===== src/rtl/seg_scan_mux.sv =====
// Time-multiplexed 7-segment scanner: one shared segment bus, one-hot digit select,
// a blank guard before every digit slot and a per-frame strobe. Optional feature macro: LEADING_ZERO_BLANK_EN.
module seg_scan_mux #(
    parameter int unsigned NUM_DIGITS   = 4,
    parameter int unsigned SCAN_DIV     = 50000,
    parameter int unsigned BLANK_CYCLES = 16
) (
    input  logic                    clk,
    input  logic                    rst,
    input  logic                    enable,
    input  logic [8*NUM_DIGITS-1:0] digit_segs,
    output logic [7:0]              seg_out,
    output logic [NUM_DIGITS-1:0]   dig_sel,
    output logic                    frame_done
);

    localparam int CW = $clog2(SCAN_DIV);
    localparam int IW = (NUM_DIGITS > 2) ? $clog2(NUM_DIGITS) : 1;

    localparam logic [CW-1:0] CNT_LAST = CW'(SCAN_DIV - 1);
    localparam logic [CW-1:0] CNT_SNAP = CW'(BLANK_CYCLES);
    localparam logic [IW-1:0] IDX_LAST = IW'(NUM_DIGITS - 1);

    typedef enum logic {
        PH_BLANK,
        PH_SHOW
    } phase_t;

    logic [CW-1:0]         r_cnt;
    logic [IW-1:0]         r_idx;
    logic [7:0]            r_seg_out;
    logic [NUM_DIGITS-1:0] r_dig_sel;
    logic                  r_frame_done;

    logic [CW-1:0]         w_nxt_cnt;
    logic [IW-1:0]         w_nxt_idx;
    phase_t                w_nxt_phase;
    logic [NUM_DIGITS-1:0] w_onehot;
    logic                  w_suppress;
    logic [7:0]            w_digits [NUM_DIGITS];

    for (genvar g = 0; g < NUM_DIGITS; g++) begin : g_unpack
        assign w_digits[g] = digit_segs[8*g +: 8];
    end

`ifdef LEADING_ZERO_BLANK_EN
    localparam logic [7:0] ZERO_GLYPH = 8'b1111_1100;

    logic [NUM_DIGITS-1:0] w_is_zero;
    logic [NUM_DIGITS-1:0] w_lead_zero;

    // w_lead_zero[i]: digit i and every digit above it show the zero glyph
    for (genvar g = 0; g < NUM_DIGITS; g++) begin : g_lz
        assign w_is_zero[g]   = (w_digits[g] == ZERO_GLYPH);
        assign w_lead_zero[g] = &w_is_zero[NUM_DIGITS-1:g];
    end

    assign w_suppress = (w_nxt_idx != '0) && w_lead_zero[w_nxt_idx];
`else
    assign w_suppress = 1'b0;
`endif

    always_comb begin
        w_nxt_cnt = '0;
        w_nxt_idx = '0;
        if (enable) begin
            if (r_cnt == CNT_LAST) begin
                w_nxt_idx = (r_idx == IDX_LAST) ? '0 : r_idx + IW'(1);
            end else begin
                w_nxt_cnt = r_cnt + CW'(1);
                w_nxt_idx = r_idx;
            end
        end
    end

    assign w_nxt_phase = (w_nxt_cnt < CNT_SNAP) ? PH_BLANK : PH_SHOW;
    assign w_onehot    = NUM_DIGITS'(1) << w_nxt_idx;

    // NOTE: outputs are registered from the next-state values, so they line up
    // with (cnt, idx) in the same cycle instead of trailing it by one clock.
    always_ff @(posedge clk) begin
        if (rst) begin
            r_cnt        <= '0;
            r_idx        <= '0;
            r_seg_out    <= '0;
            r_dig_sel    <= '0;
            r_frame_done <= 1'b0;
        end else begin
            r_cnt        <= w_nxt_cnt;
            r_idx        <= w_nxt_idx;
            r_frame_done <= enable && (w_nxt_cnt == CNT_LAST) && (w_nxt_idx == IDX_LAST);
            if (!enable || w_nxt_phase == PH_BLANK) begin
                r_seg_out <= '0;
                r_dig_sel <= '0;
            end else if (w_nxt_cnt == CNT_SNAP) begin
                r_seg_out <= w_suppress ? '0 : w_digits[w_nxt_idx];
                r_dig_sel <= w_suppress ? '0 : w_onehot;
            end
            // otherwise hold the snapshot for the rest of the slot
        end
    end

    assign seg_out    = r_seg_out;
    assign dig_sel    = r_dig_sel;
    assign frame_done = r_frame_done;

endmodule

===== config.mk =====
export PLATFORM = ihp-sg13g2
export DESIGN_NAME = seg_scan_mux
export DESIGN_NICKNAME = d
export VERILOG_FILES = /design/src/rtl/seg_scan_mux.sv
export SDC_FILE = /design/constraint.sdc
export NUM_CORES = 1
export LEC_CHECK = 0
export ABC_CLOCK_PERIOD_IN_PS = 1710
export BUFFER_PORTS_ARGS = -buffer_cell sg13g2_buf_2
export CORE_MARGIN = 25
export CORE_UTILIZATION = 55
export DETAILED_ROUTE_END_ITERATION = 10
export PLACE_DENSITY_LB_ADDON = 0.08
export SETUP_SLACK_MARGIN = 0.5
export SYNTH_ARGS = -nofsm -noshare
export SYNTH_HDL_FRONTEND = slang
export SYNTH_SLANG_ARGS = --single-unit

===== constraint.sdc =====
create_clock -name clk -period 1.71 [get_ports clk]
set_input_delay 0 -clock clk [delete_from_list [all_inputs] [get_ports clk]]
set_output_delay 0 -clock clk [all_outputs]
set_load 0.005 [all_outputs]

==> After elaboration in Yosys (flattened, before gate mapping) <==
Cells that the tools add are included.
{ "totals": {"out_inout_bits": 13, "word_cells": 29, "ff_bits": 31, "in_bits": 35} }
{ "op_classes": {"shifts": 1, "bitwise": 1, "n_reduce_logical": 5, "magnitude_cmp": 2, "muxes": 8, "n_eq_ne": 5, "n_addsub": 2} }
{ "op_table": {"columns": ["cell", "count"], "rows": [
  ["== test 16 bit, second input constant", 2],
  ["2-to-1 mux 16 bit", 2],
  ["adder 16 x 1 -> 16 bit, second input constant", 1],
  ["binary-select mux 8 bit (select 2 bit)", 1],
  ["== test 16 x 5 -> 1 bit, second input constant", 1],
  ["< comparator 16 x 5 -> 1 bit, second input constant", 1],
  ["2-to-1 mux 8 bit", 2],
  ["2-to-1 mux 2 bit", 3],
  ["== test 2 bit, second input constant", 2],
  ["left shift 1 x 2 -> 4 bit, first input constant", 1],
  ["greater-or-equal comparator 3 bit, second input constant", 1],
  ["NOT 2 -> 3 bit", 1],
  ["adder 2 x 1 -> 2 bit, second input constant", 1],
  ["logical AND 1 bit", 2],
  ["OR reduction 2 bit", 1],
  ["zero test 1 bit", 1],
  ["logical OR 1 bit", 1]
]} }

==> Depth between registers and ports, before layout <==
Gate-level depths: netlist of run 1.
{ "depth": {"word_depth": 8, "ltp_mapped": 9} }

==> Least setup slack after synthesis of run 1 <==
No wires, ideal clock.
{ "synth_path": {"path_kind": "flip-flop to flip-flop", "start": "register r_cnt[1]", "end": "register r_seg_out[3], in the netlist seg_out[3]", "arrival_ns": 1.345, "path_stages_with_launch": 9, "setup_ns": 0.124, "slack_ns": 0.241, "required_ns": 1.586, "path_buffers": 1, "path_cell_list": "dfrbpq_1 > nand4_1 > buf_2 > nor3_2 > nand4_1 > a22oi_1 > nand3_1 > or4_1 > a21oi_2"} }
{ "synth_via": {"elab_chain_cells": 7} }
{ "synth_lines": {"columns": ["item", "line_no", "source"], "rows": [
  ["from (decl)", "29", "logic [CW-1:0] r_cnt;"],
  ["from (signal assigned)", "89", "r_cnt <= w_nxt_cnt;"],
  ["parallel branches: the longest is 7 deep, another holds adder 16 x 1 -> 16 bit", null, null],
  ["to (signal assigned)", "96", "r_seg_out <= w_suppress ? '0 : w_digits[w_nxt_idx];"],
  ["to (decl)", "31", "logic [7:0] r_seg_out;"]
]} }
Parallel ways; which one is timed is not known. The select of a mux whose other input is x is not followed.
A chain may end at the register's enable or synchronous reset.

==> Worst setup path in the final report of run 1 <==
{ "layout_path": {"start": "register r_cnt[5]", "end": "register r_idx[0]"} }
{ "layout_via": {"elab_chain_cells": 3} }
{ "layout_lines": {"columns": ["item", "line_no", "source"], "rows": [
  ["== test 16 bit", "67", "if (r_cnt == CNT_LAST) begin"],
  ["2-to-1 mux 2 bit", "67", null],
  ["2-to-1 mux 2 bit", "66", "if (enable) begin"],
  ["to (signal assigned)", "90", "r_idx <= w_nxt_idx;"],
  ["to (decl)", "30", "logic [IW-1:0] r_idx;"]
]} }
No other way between the ends.

==> reports/qor.yml, run 1 <==
clk_latency_ns: 0.22
htreeDepth: 3
drv_slew: 0
ant_nets: 0
period_minus_slack_ns: 1.68
core_um2: 5990
final_nets: 438
critPathMaxStageDelay_ns: 0.20
grt_pass1_wl_um: 13300
cts_tree: "done"
io_buffers: 47
numCtsBuffers: 9
n_fill_cell: 190
place_congestion: 0.508
fmax_mhz: 596
synth_area_per_cell_um2: 14.8
wl_per_cell_um: 26.2
wirelength_um: 10700
final_cell_mix: "buf_1 (70), buf_2 (63), tiehi (31)"
start_kind: "flip-flop"
grt_pass1_vias: 2089
via_per_inst: 6.02
power_density_nw_per_um2: 283
hold_violations: 0
cts_buffer_depth: 2
ir_drop_v: 0.00509
num_io_pins: 48
grt_setup_unrepaired: "true"
stdcell_count: 407
die_h_um: 130
drc_errors: 0
track_usage_pct: 6.86
status: "finished clean"
yosysUniqueCellTypes: 31
critPathRequiredTime_ns: 1.82
setup_tns_ns: 0
clock-sinks: 31
fp.dieArea_um2: 16900
utilization_pct: 86.6
worstSetupPathType: "flip-flop to flip-flop"
diodes: 0
seqCellArea_um2: 1540
fin_area_um2: 5190
antenna_found_initial: 0
dp_hpwl_um: 5990
dpl.cell_count: 324
ys_seq_area_share_pct: 43.3
syn-instance-count: 237
layout-drive-gt1-share_pct: 32.4
grt_max_degree: 9
ys_warn_count: 1
crit_chain: "buf_2 > nor2_2 > nand4_1 > buf_2 > o21ai_1 > buf_1 > buf_1 > buf_1 > buf_1 > buf_1 > buf_2 > buf_2 > a21oi_2"
first_pass_iters: 4
p_leak_nw: 91.7
critPathSlowestCell: "dfrbpq_1"
crit_path_max_fanout: 5
grt_overflow: 0
hold_class: "primary input to flip-flop"
cts.clk_slew.worst_paths_ns: 0.04
vias: 2451
ys_ff_latch: 31
finalSetupViolCount: 0
multi_input_area_um2: 1970
rows: 20
cts_root_buf: "buf_4"
skew_ns: 0.00921
drv_fanout: 0
crit_top_cell: "buf_1"
placed_area_um2: 4230
worst_slew_pin_slew_ns: 0.206
end_kind: "flip-flop"
crit_arrival_ns: 1.79
initial_core_util_pct: 58.6
cap_violations: 0
areaGrowthSynthToFinish_pct: 47.8
power.total_mw: 1.47
drt_iter0_markers: 300
tap_cells: 0
mostFrequentLayoutCell: "buf_1"
finalCritPeriodShare_pct: 98.2
die_w_um: 130
slew_headroom_pct: 91.8
syn_area_um2: 3510
final timing paths:
kind	startpoint	end	slack, ns	cells after the start
max reg2reg	r_cnt[5]	r_idx[0]	0.03	13
min reg2reg	r_cnt[0]	r_cnt[0]	0.30	1
max	r_cnt[5]	r_idx[0]	0.03	13
min	rst	r_cnt[0]	0.02	3
cell usage after synthesis:
cell type | number | area (µm²)
a21o_1 | 1 | 12.7
a21oi_1 | 16 | 145
a21oi_2 | 2 | 29.0
a221oi_1 | 1 | 14.5
a22oi_1 | 8 | 86.8
and2_1 | 4 | 36.3
and3_1 | 3 | 38.1
and4_1 | 2 | 29.0
buf_1 | 7 | 50.8
buf_2 | 3 | 27.2
buf_8 | 1 | 23.6
dfrbpq_1 | 31 | 1520
inv_1 | 10 | 54.4
mux2_1 | 4 | 72.6
nand2_1 | 23 | 167
nand2b_1 | 19 | 172
nand3_1 | 17 | 154
nand3b_1 | 1 | 12.7
nand4_1 | 10 | 109
nor2_1 | 28 | 203
nor2_2 | 1 | 10.9
nor3_1 | 4 | 36.3
nor3_2 | 1 | 16.3
nor4_1 | 2 | 21.8
nor4_2 | 2 | 43.5
o21ai_1 | 16 | 145
or2_1 | 1 | 9.07
or4_1 | 2 | 29.0
tiehi | 1 | 7.26
xnor2_1 | 7 | 102
xor2_1 | 9 | 131
per-layer routing:
metal   wire, µm  GRT usage, %
Metal5        24             0
Metal4      1390         0.503
Metal3      3860          9.18
Metal2      5380          18.9
worst max-delay path, delay by kind of cell, from the launching register on:
family | cells | cell delay [ns]
simple gates | 2 | 0.29
flops | 1 | 0.20
buf+inv | 9 | 0.83
compound gates | 2 | 0.25
per-stage QoR:
stage          hold WS, ns  setup WS, ns
2_1_floorplan        0.126         0.254
3_3_place_gp         0.227        0.0758
3_5_place_dp         0.231        0.0792
4_1_cts            0.00752         0.256
5_1_grt             0.0172       -0.0755
6_report            0.0163        0.0308
report_power, final:
part	switching [mW]	internal (mW)
Clock	0.190	0.227
Sequential	0.00134	0.983
Combinational	0.0325	0.0336
state kept, by name, summed over array words and instances (netlist names):
| signal | flops |
|---|---|
| dig_sel | 4 |
| frame_done | 1 |
| r_cnt | 16 |
| r_idx | 2 |
| seg_out | 8 |
layout make-up:
class | count | share of cell area (%)
Inverter | 10 | 1.05
Multi-Input combinational cell | 184 | 38.0
Tie cell | 31 | 4.34
Clock inverter | 1 | 0.105
Timing Repair Buffer | 136 | 23.6
Clock buffer | 14 | 3.22
Sequential cell | 31 | 29.7
repair_timing:
item,4_1_cts,5_1_grt
endpoints found under the hold margin,0,0
setup buffers,40,28
gates resized for setup,31,42
pin swaps,22,33
hold buffers,0,0
endpoints found under the setup margin,21,20
cell families after synthesis:
| kind of cell | Yosys count | share of synthesized area, % |
|---|---|---|
| AOI/OAI and AO/OA | 44 | 12.4 |
| xor gates and xnor gates | 16 | 6.62 |
| buffers and inverters | 21 | 4.45 |
| DFF | 31 | 43.3 |
| muxes | 4 | 2.07 |
| other | 1 | 0.207 |
| and+or+nand+nor | 120 | 31.0 |
No activity file was read; power rests on OpenSTA's default activity.
==> run 2: changes to the inputs <==
ABC_CLOCK_PERIOD_IN_PS = 1600   (was 1710)
clock period = 1.6 ns   (was 1.71 ns; I/O delays follow)
==> reports/qor.yml, run 2 (synthesis gave the netlist of run 1 again) <==
hold_class: "primary input to flip-flop"
worstSetupPathType: "flip-flop to flip-flop"
drt_iter0_markers: 229
largest_reg_flops: 16
crit_arrival_ns: 1.60
ant_nets: 0
drc_errors: 0
hold_ws_ns: 0.0346
dp_hpwl_um: 6020
placed_area_um2: 4270
fin_area_um2: 5030
largest_register: "r_cnt"
slew_headroom_pct: 89.3
dpl.cell_count: 329
wirelength_um: 8840
critPathRequiredTime_ns: 1.69
finalCritPeriodShare_pct: 94.0
num_io_pins: 48
finalSetupViolCount: 0
fin_ws_ns: 0.0961
power.total_mw: 1.56
htreeDepth: 3
ir_drop_v: 0.00480
via_per_inst: 5.68
cts.clk_slew.worst_paths_ns: 0.04
crit_top_cell: "buf_1"
rows: 20
mostFrequentLayoutCell: "buf_2"
areaGrowthSynthToFinish_pct: 43.3
r2r_slack_ns: 0.1
final_nets: 422
stdcell_count: 391
crit_path_max_fanout: 4
start_kind: "flip-flop"
fp.dieArea_um2: 16900
hold_violations: 0
cts_buffer_depth: 2
metal3_length_um: 3330
clk_latency_ns: 0.22
grt_setup_unrepaired: "true"
wl_per_cell_um: 22.6
wl_metal4_um: 471
setup_tns_ns: 0
crit_family: "simple AND/OR/NAND/NOR gates"
initial_core_util_pct: 58.6
path_buf_inv: 3
die_w_um: 130
track_usage_pct: 6.89
seqCellArea_um2: 1540
power_density_nw_per_um2: 310
drv_fanout: 0
place_ws_ns: 0.0183
antenna_found_initial: 0
critPathSlowestCell: "dfrbpq_2"
layout-drive-gt1-share_pct: 29.7
crit_chain: "nand4_1 > buf_2 > buf_1 > nor4_2 > mux2_1 > and2_1 > nand3_1 > buf_1 > or4_1 > a21oi_2"
core_um2: 5990
cts_tree: "done"
clock-sinks: 31
n_fill_cell: 231
drv_slew: 0
multi_input_area_um2: 1920
cts_root_buf: "buf_4"
drt-metal2-wl_um: 5040
utilization_pct: 84.0
p_leak_nw: 94.9
hold_buffers: 0
vias: 2221
diodes: 0
worst_slew_pin_slew_ns: 0.269
fmax_mhz: 665
die_h_um: 130
critPathMaxStageDelay_ns: 0.20
grt_pass1_vias: 2118
numCtsBuffers: 9
cap_violations: 0
period_minus_slack_ns: 1.50
skew_ns: 0.00871
status: "finished clean"
end_kind: "flip-flop"
io_buffers: 47
first_pass_iters: 4
place_congestion: 0.500
grt_max_degree: 9
grt_pass1_wl_um: 13500
grt_overflow: 0
tap_cells: 0
final_cell_mix: "buf_2 (60), buf_1 (55), tiehi (31)"
[run 2: changes by cell type in the layout (fill, tap and decap cells not counted), sizes merged]
cell / previous run / this run
buf: 150 / 134
[run 2: layer usage]
metal   up-vias  track usage, %  share of wire, %
Metal5        -               0                 0
Metal4        0           0.265               5.3
Metal3      107            9.57                38
Metal2      999            18.8                57
Metal1     1115               -                 -
[run 2: final timing paths]
| kind | start | end | depth (start not counted) |
|---|---|---|---|
| setup / recovery | r_cnt[1] | seg_out[3] | 10 |
| hold reg to reg | seg_out[0] | seg_out[0] | 2 |
| hold / removal | digit_segs[2] | seg_out[2] | 4 |
| setup reg to reg | r_cnt[1] | seg_out[3] | 10 |
[run 2: layout make-up]
class	instances	share of cell area (%)
clock inverters	1	0.108
multi-input cells	184	38.1
clock buffers	14	3.32
repair buffers	120	22.4
flip-flops and latches	31	30.6
inverters	10	1.08
tie cells	31	4.47
[run 2: where the power goes]
group | internal (mW) | total (mW) | switching (mW)
Combinational | 0.0364 | 0.0688 | 0.0324
Sequential | 1.05 | 1.05 | 0.00142
Clock | 0.242 | 0.439 | 0.197
Total | 1.33 | 1.56 | 0.231
[run 2: worst reg2reg max path, stage delays in order (launching register included)]
cell and delay (ns):
dfrbpq_2 0.20, nand4_1 0.12, buf_2 0.12, buf_1 0.08, nor4_2 0.12, mux2_1 0.16
and2_1 0.11, nand3_1 0.12, buf_1 0.11, or4_1 0.19, a21oi_2 0.06
[run 2: timing repair]
item	4_1_cts	5_1_grt
setup endpoints to repair	21	26
resized for setup	31	21
setup buffers	36	11
pin swaps	17	15
==> run 3: changes to the inputs <==
PLACE_DENSITY_LB_ADDON = 0.3   (was 0.08)
==> reports/qor.yml, run 3 (synthesis gave the netlist of run 1 again) <==
hp-start: "digit_segs[0]"
first_pass_iters: 5
areaGrowthSynthToFinish_pct: 43.5
layout-drive-gt1-share_pct: 33.2
period_minus_slack_ns: 1.61
ir_drop_v: 0.00367
critPathSlowestCell: "dfrbpq_2"
drt-metal2-wl_um: 5220
rows: 20
end_kind: "flip-flop"
grt_max_degree: 9
hold_class: "primary input to flip-flop"
r2r_slack_ns: -0.005
violations: "setup timing"
path_buf_inv: 4
die_h_um: 130
grt_setup_unrepaired: "true"
via_per_inst: 6.02
diodes: 0
worstHoldEndpoint: "seg_out[0]"
dp_hpwl_um: 5890
status: "finished with violations"
min_path_cells: 4
mostFrequentLayoutCell: "buf_2"
slew_headroom_pct: 91.8
vias: 2288
die_w_um: 130
p_leak_nw: 99.0
wirelength_um: 9600
cts.clk_slew.worst_paths_ns: 0.04
drc_errors: 0
numCtsBuffers: 9
io_buffers: 47
crit_family: "simple AND/OR/NAND/NOR gates"
wl_metal4_um: 852
p_int_mw: 1.33
metal3_length_um: 3540
clock-sinks: 31
finalSetupViolCount: 2
antenna_found_initial: 0
power.total_mw: 1.57
utilization_pct: 84.1
grt_pass1_wl_um: 13100
fmax_mhz: 623
critPathRequiredTime_ns: 1.70
start_kind: "flip-flop"
p_comb_share_pct: 4.6
finalCritPeriodShare_pct: 100
cap_violations: 0
power_density_nw_per_um2: 312
crit_chain: "nand4_1 > buf_2 > nor4_2 > mux2_1 > and2_1 > nand3_1 > buf_2 > buf_8 > buf_8 > nand2_2 > a21oi_1"
seqPwrFrac_pct: 67.0
num_io_pins: 48
skew_ns: 0.00745
initial_core_util_pct: 58.6
worst_slew_pin_slew_ns: 0.206
reg2reg_to: "seg_out[4]"
fp.dieArea_um2: 16900
n_fill_cell: 209
cts_buffer_depth: 2
wl_per_cell_um: 25.3
clk_latency_ns: 0.22
cts_root_buf: "buf_4"
placed_area_um2: 4280
htreeDepth: 3
fin_ws_ns: -0.00532
setup_tns_ns: -0.0104
drt_iter0_markers: 225
worstSetupPathType: "flip-flop to flip-flop"
grt_overflow: 0
grt_pass1_vias: 2057
largest_reg_flops: 16
fin_area_um2: 5030
core_um2: 5990
place_congestion: 0.500
track_usage_pct: 6.70
ff2ff_path_depth: 11
hold_violations: 0
cts_tree: "done"
final_cell_mix: "buf_2 (61), buf_1 (40), tiehi (31)"
critPathMaxStageDelay_ns: 0.21
crit_path_max_fanout: 7
swShare_pct: 15.3
final_nets: 411
crit_arrival_ns: 1.70
ant_nets: 0
pwr-share-clk_pct: 28.4
reg2reg_from: "r_cnt[6]"
switchingPower_mw: 0.240
drv_slew: 0
drv_fanout: 0
tap_cells: 0
largest_register: "r_cnt"
place_ws_ns: 0.0324
-- run 3: changes by cell type in the layout (fill, tap and decap cells not counted), moves of 2 or more --
| cell | delta |
|---|---|
| nand2_1 | -4 |
| nand2_2 | +4 |
| buf_1 | -15 |
| nor2_1 | -5 |
| nand2b_2 | -2 |
| nand2b_1 | +2 |
| nor2_2 | +5 |
-- run 3: worst max-delay path by stage --
stage                      end  slack [ns]     start  cells after the start
floorplan           seg_out[3]        0.14  r_cnt[4]                      8
global placement    dig_sel[0]        0.05  r_cnt[2]                      8
detailed placement  seg_out[2]        0.03  r_cnt[2]                      9
CTS                 seg_out[6]        0.16  r_cnt[3]                      9
global route        seg_out[5]       -0.12  r_cnt[6]                     10
finish              seg_out[4]      -0.005  r_cnt[6]                     11
-- run 3: metal layers --
| layer | part of all wire, % | up-vias | track usage (%) |
|---|---|---|---|
| Metal5 | 0 | - | 0 |
| Metal4 | 8.9 | 0 | 0 |
| Metal3 | 37 | 160 | 9.25 |
| Metal2 | 54 | 1031 | 18.7 |
| Metal1 | - | 1097 | - |
-- run 3: final cells by class --
class / count / area, µm² / area share, %
Clock buffer: 14 / 167 / 3.32
Tie cell: 31 / 225 / 4.47
Multi-Input combinational cell: 184 / 1940 / 38.5
Timing Repair Buffer: 109 / 1110 / 22.0
Clock inverter: 1 / 5.44 / 0.108
Inverter: 10 / 54.4 / 1.08
Sequential cell: 31 / 1540 / 30.5
-- run 3: repair_timing --
action | 4_1_cts | 5_1_grt
setup buffers | 23 | 13
hold buffers | 0 | 0
hold endpoints to repair | 0 | 0
resized for setup | 24 | 37
pin swaps | 17 | 13
endpoints found under the setup margin | 24 | 25
-- run 3: stage by stage --
step,hold WS [ns],instances
final,0.0414,380
after global routing,0.0408,380
after detailed placement,0.230,329
after global placement,0.225,329
after floorplan,0.126,267
after CTS,0.0317,367
-- run 3: power by group through the flow --
stage                     Sequential (mW)  Clock, mW  Combinational (mW)
after floorplan                      1.06          0              0.0289
after global placement               1.06          0              0.0606
after detailed placement             1.06          0              0.0612
after CTS                            1.05      0.443              0.0617
after global routing                 1.05      0.487              0.0788
final                                1.05      0.447              0.0719
-- run 3: tightest hold or removal path, stage by stage --
cell	delay, ns
buf_2	0.06
nand2b_1	0.07
nand3_1	0.05
a21oi_1	0.05
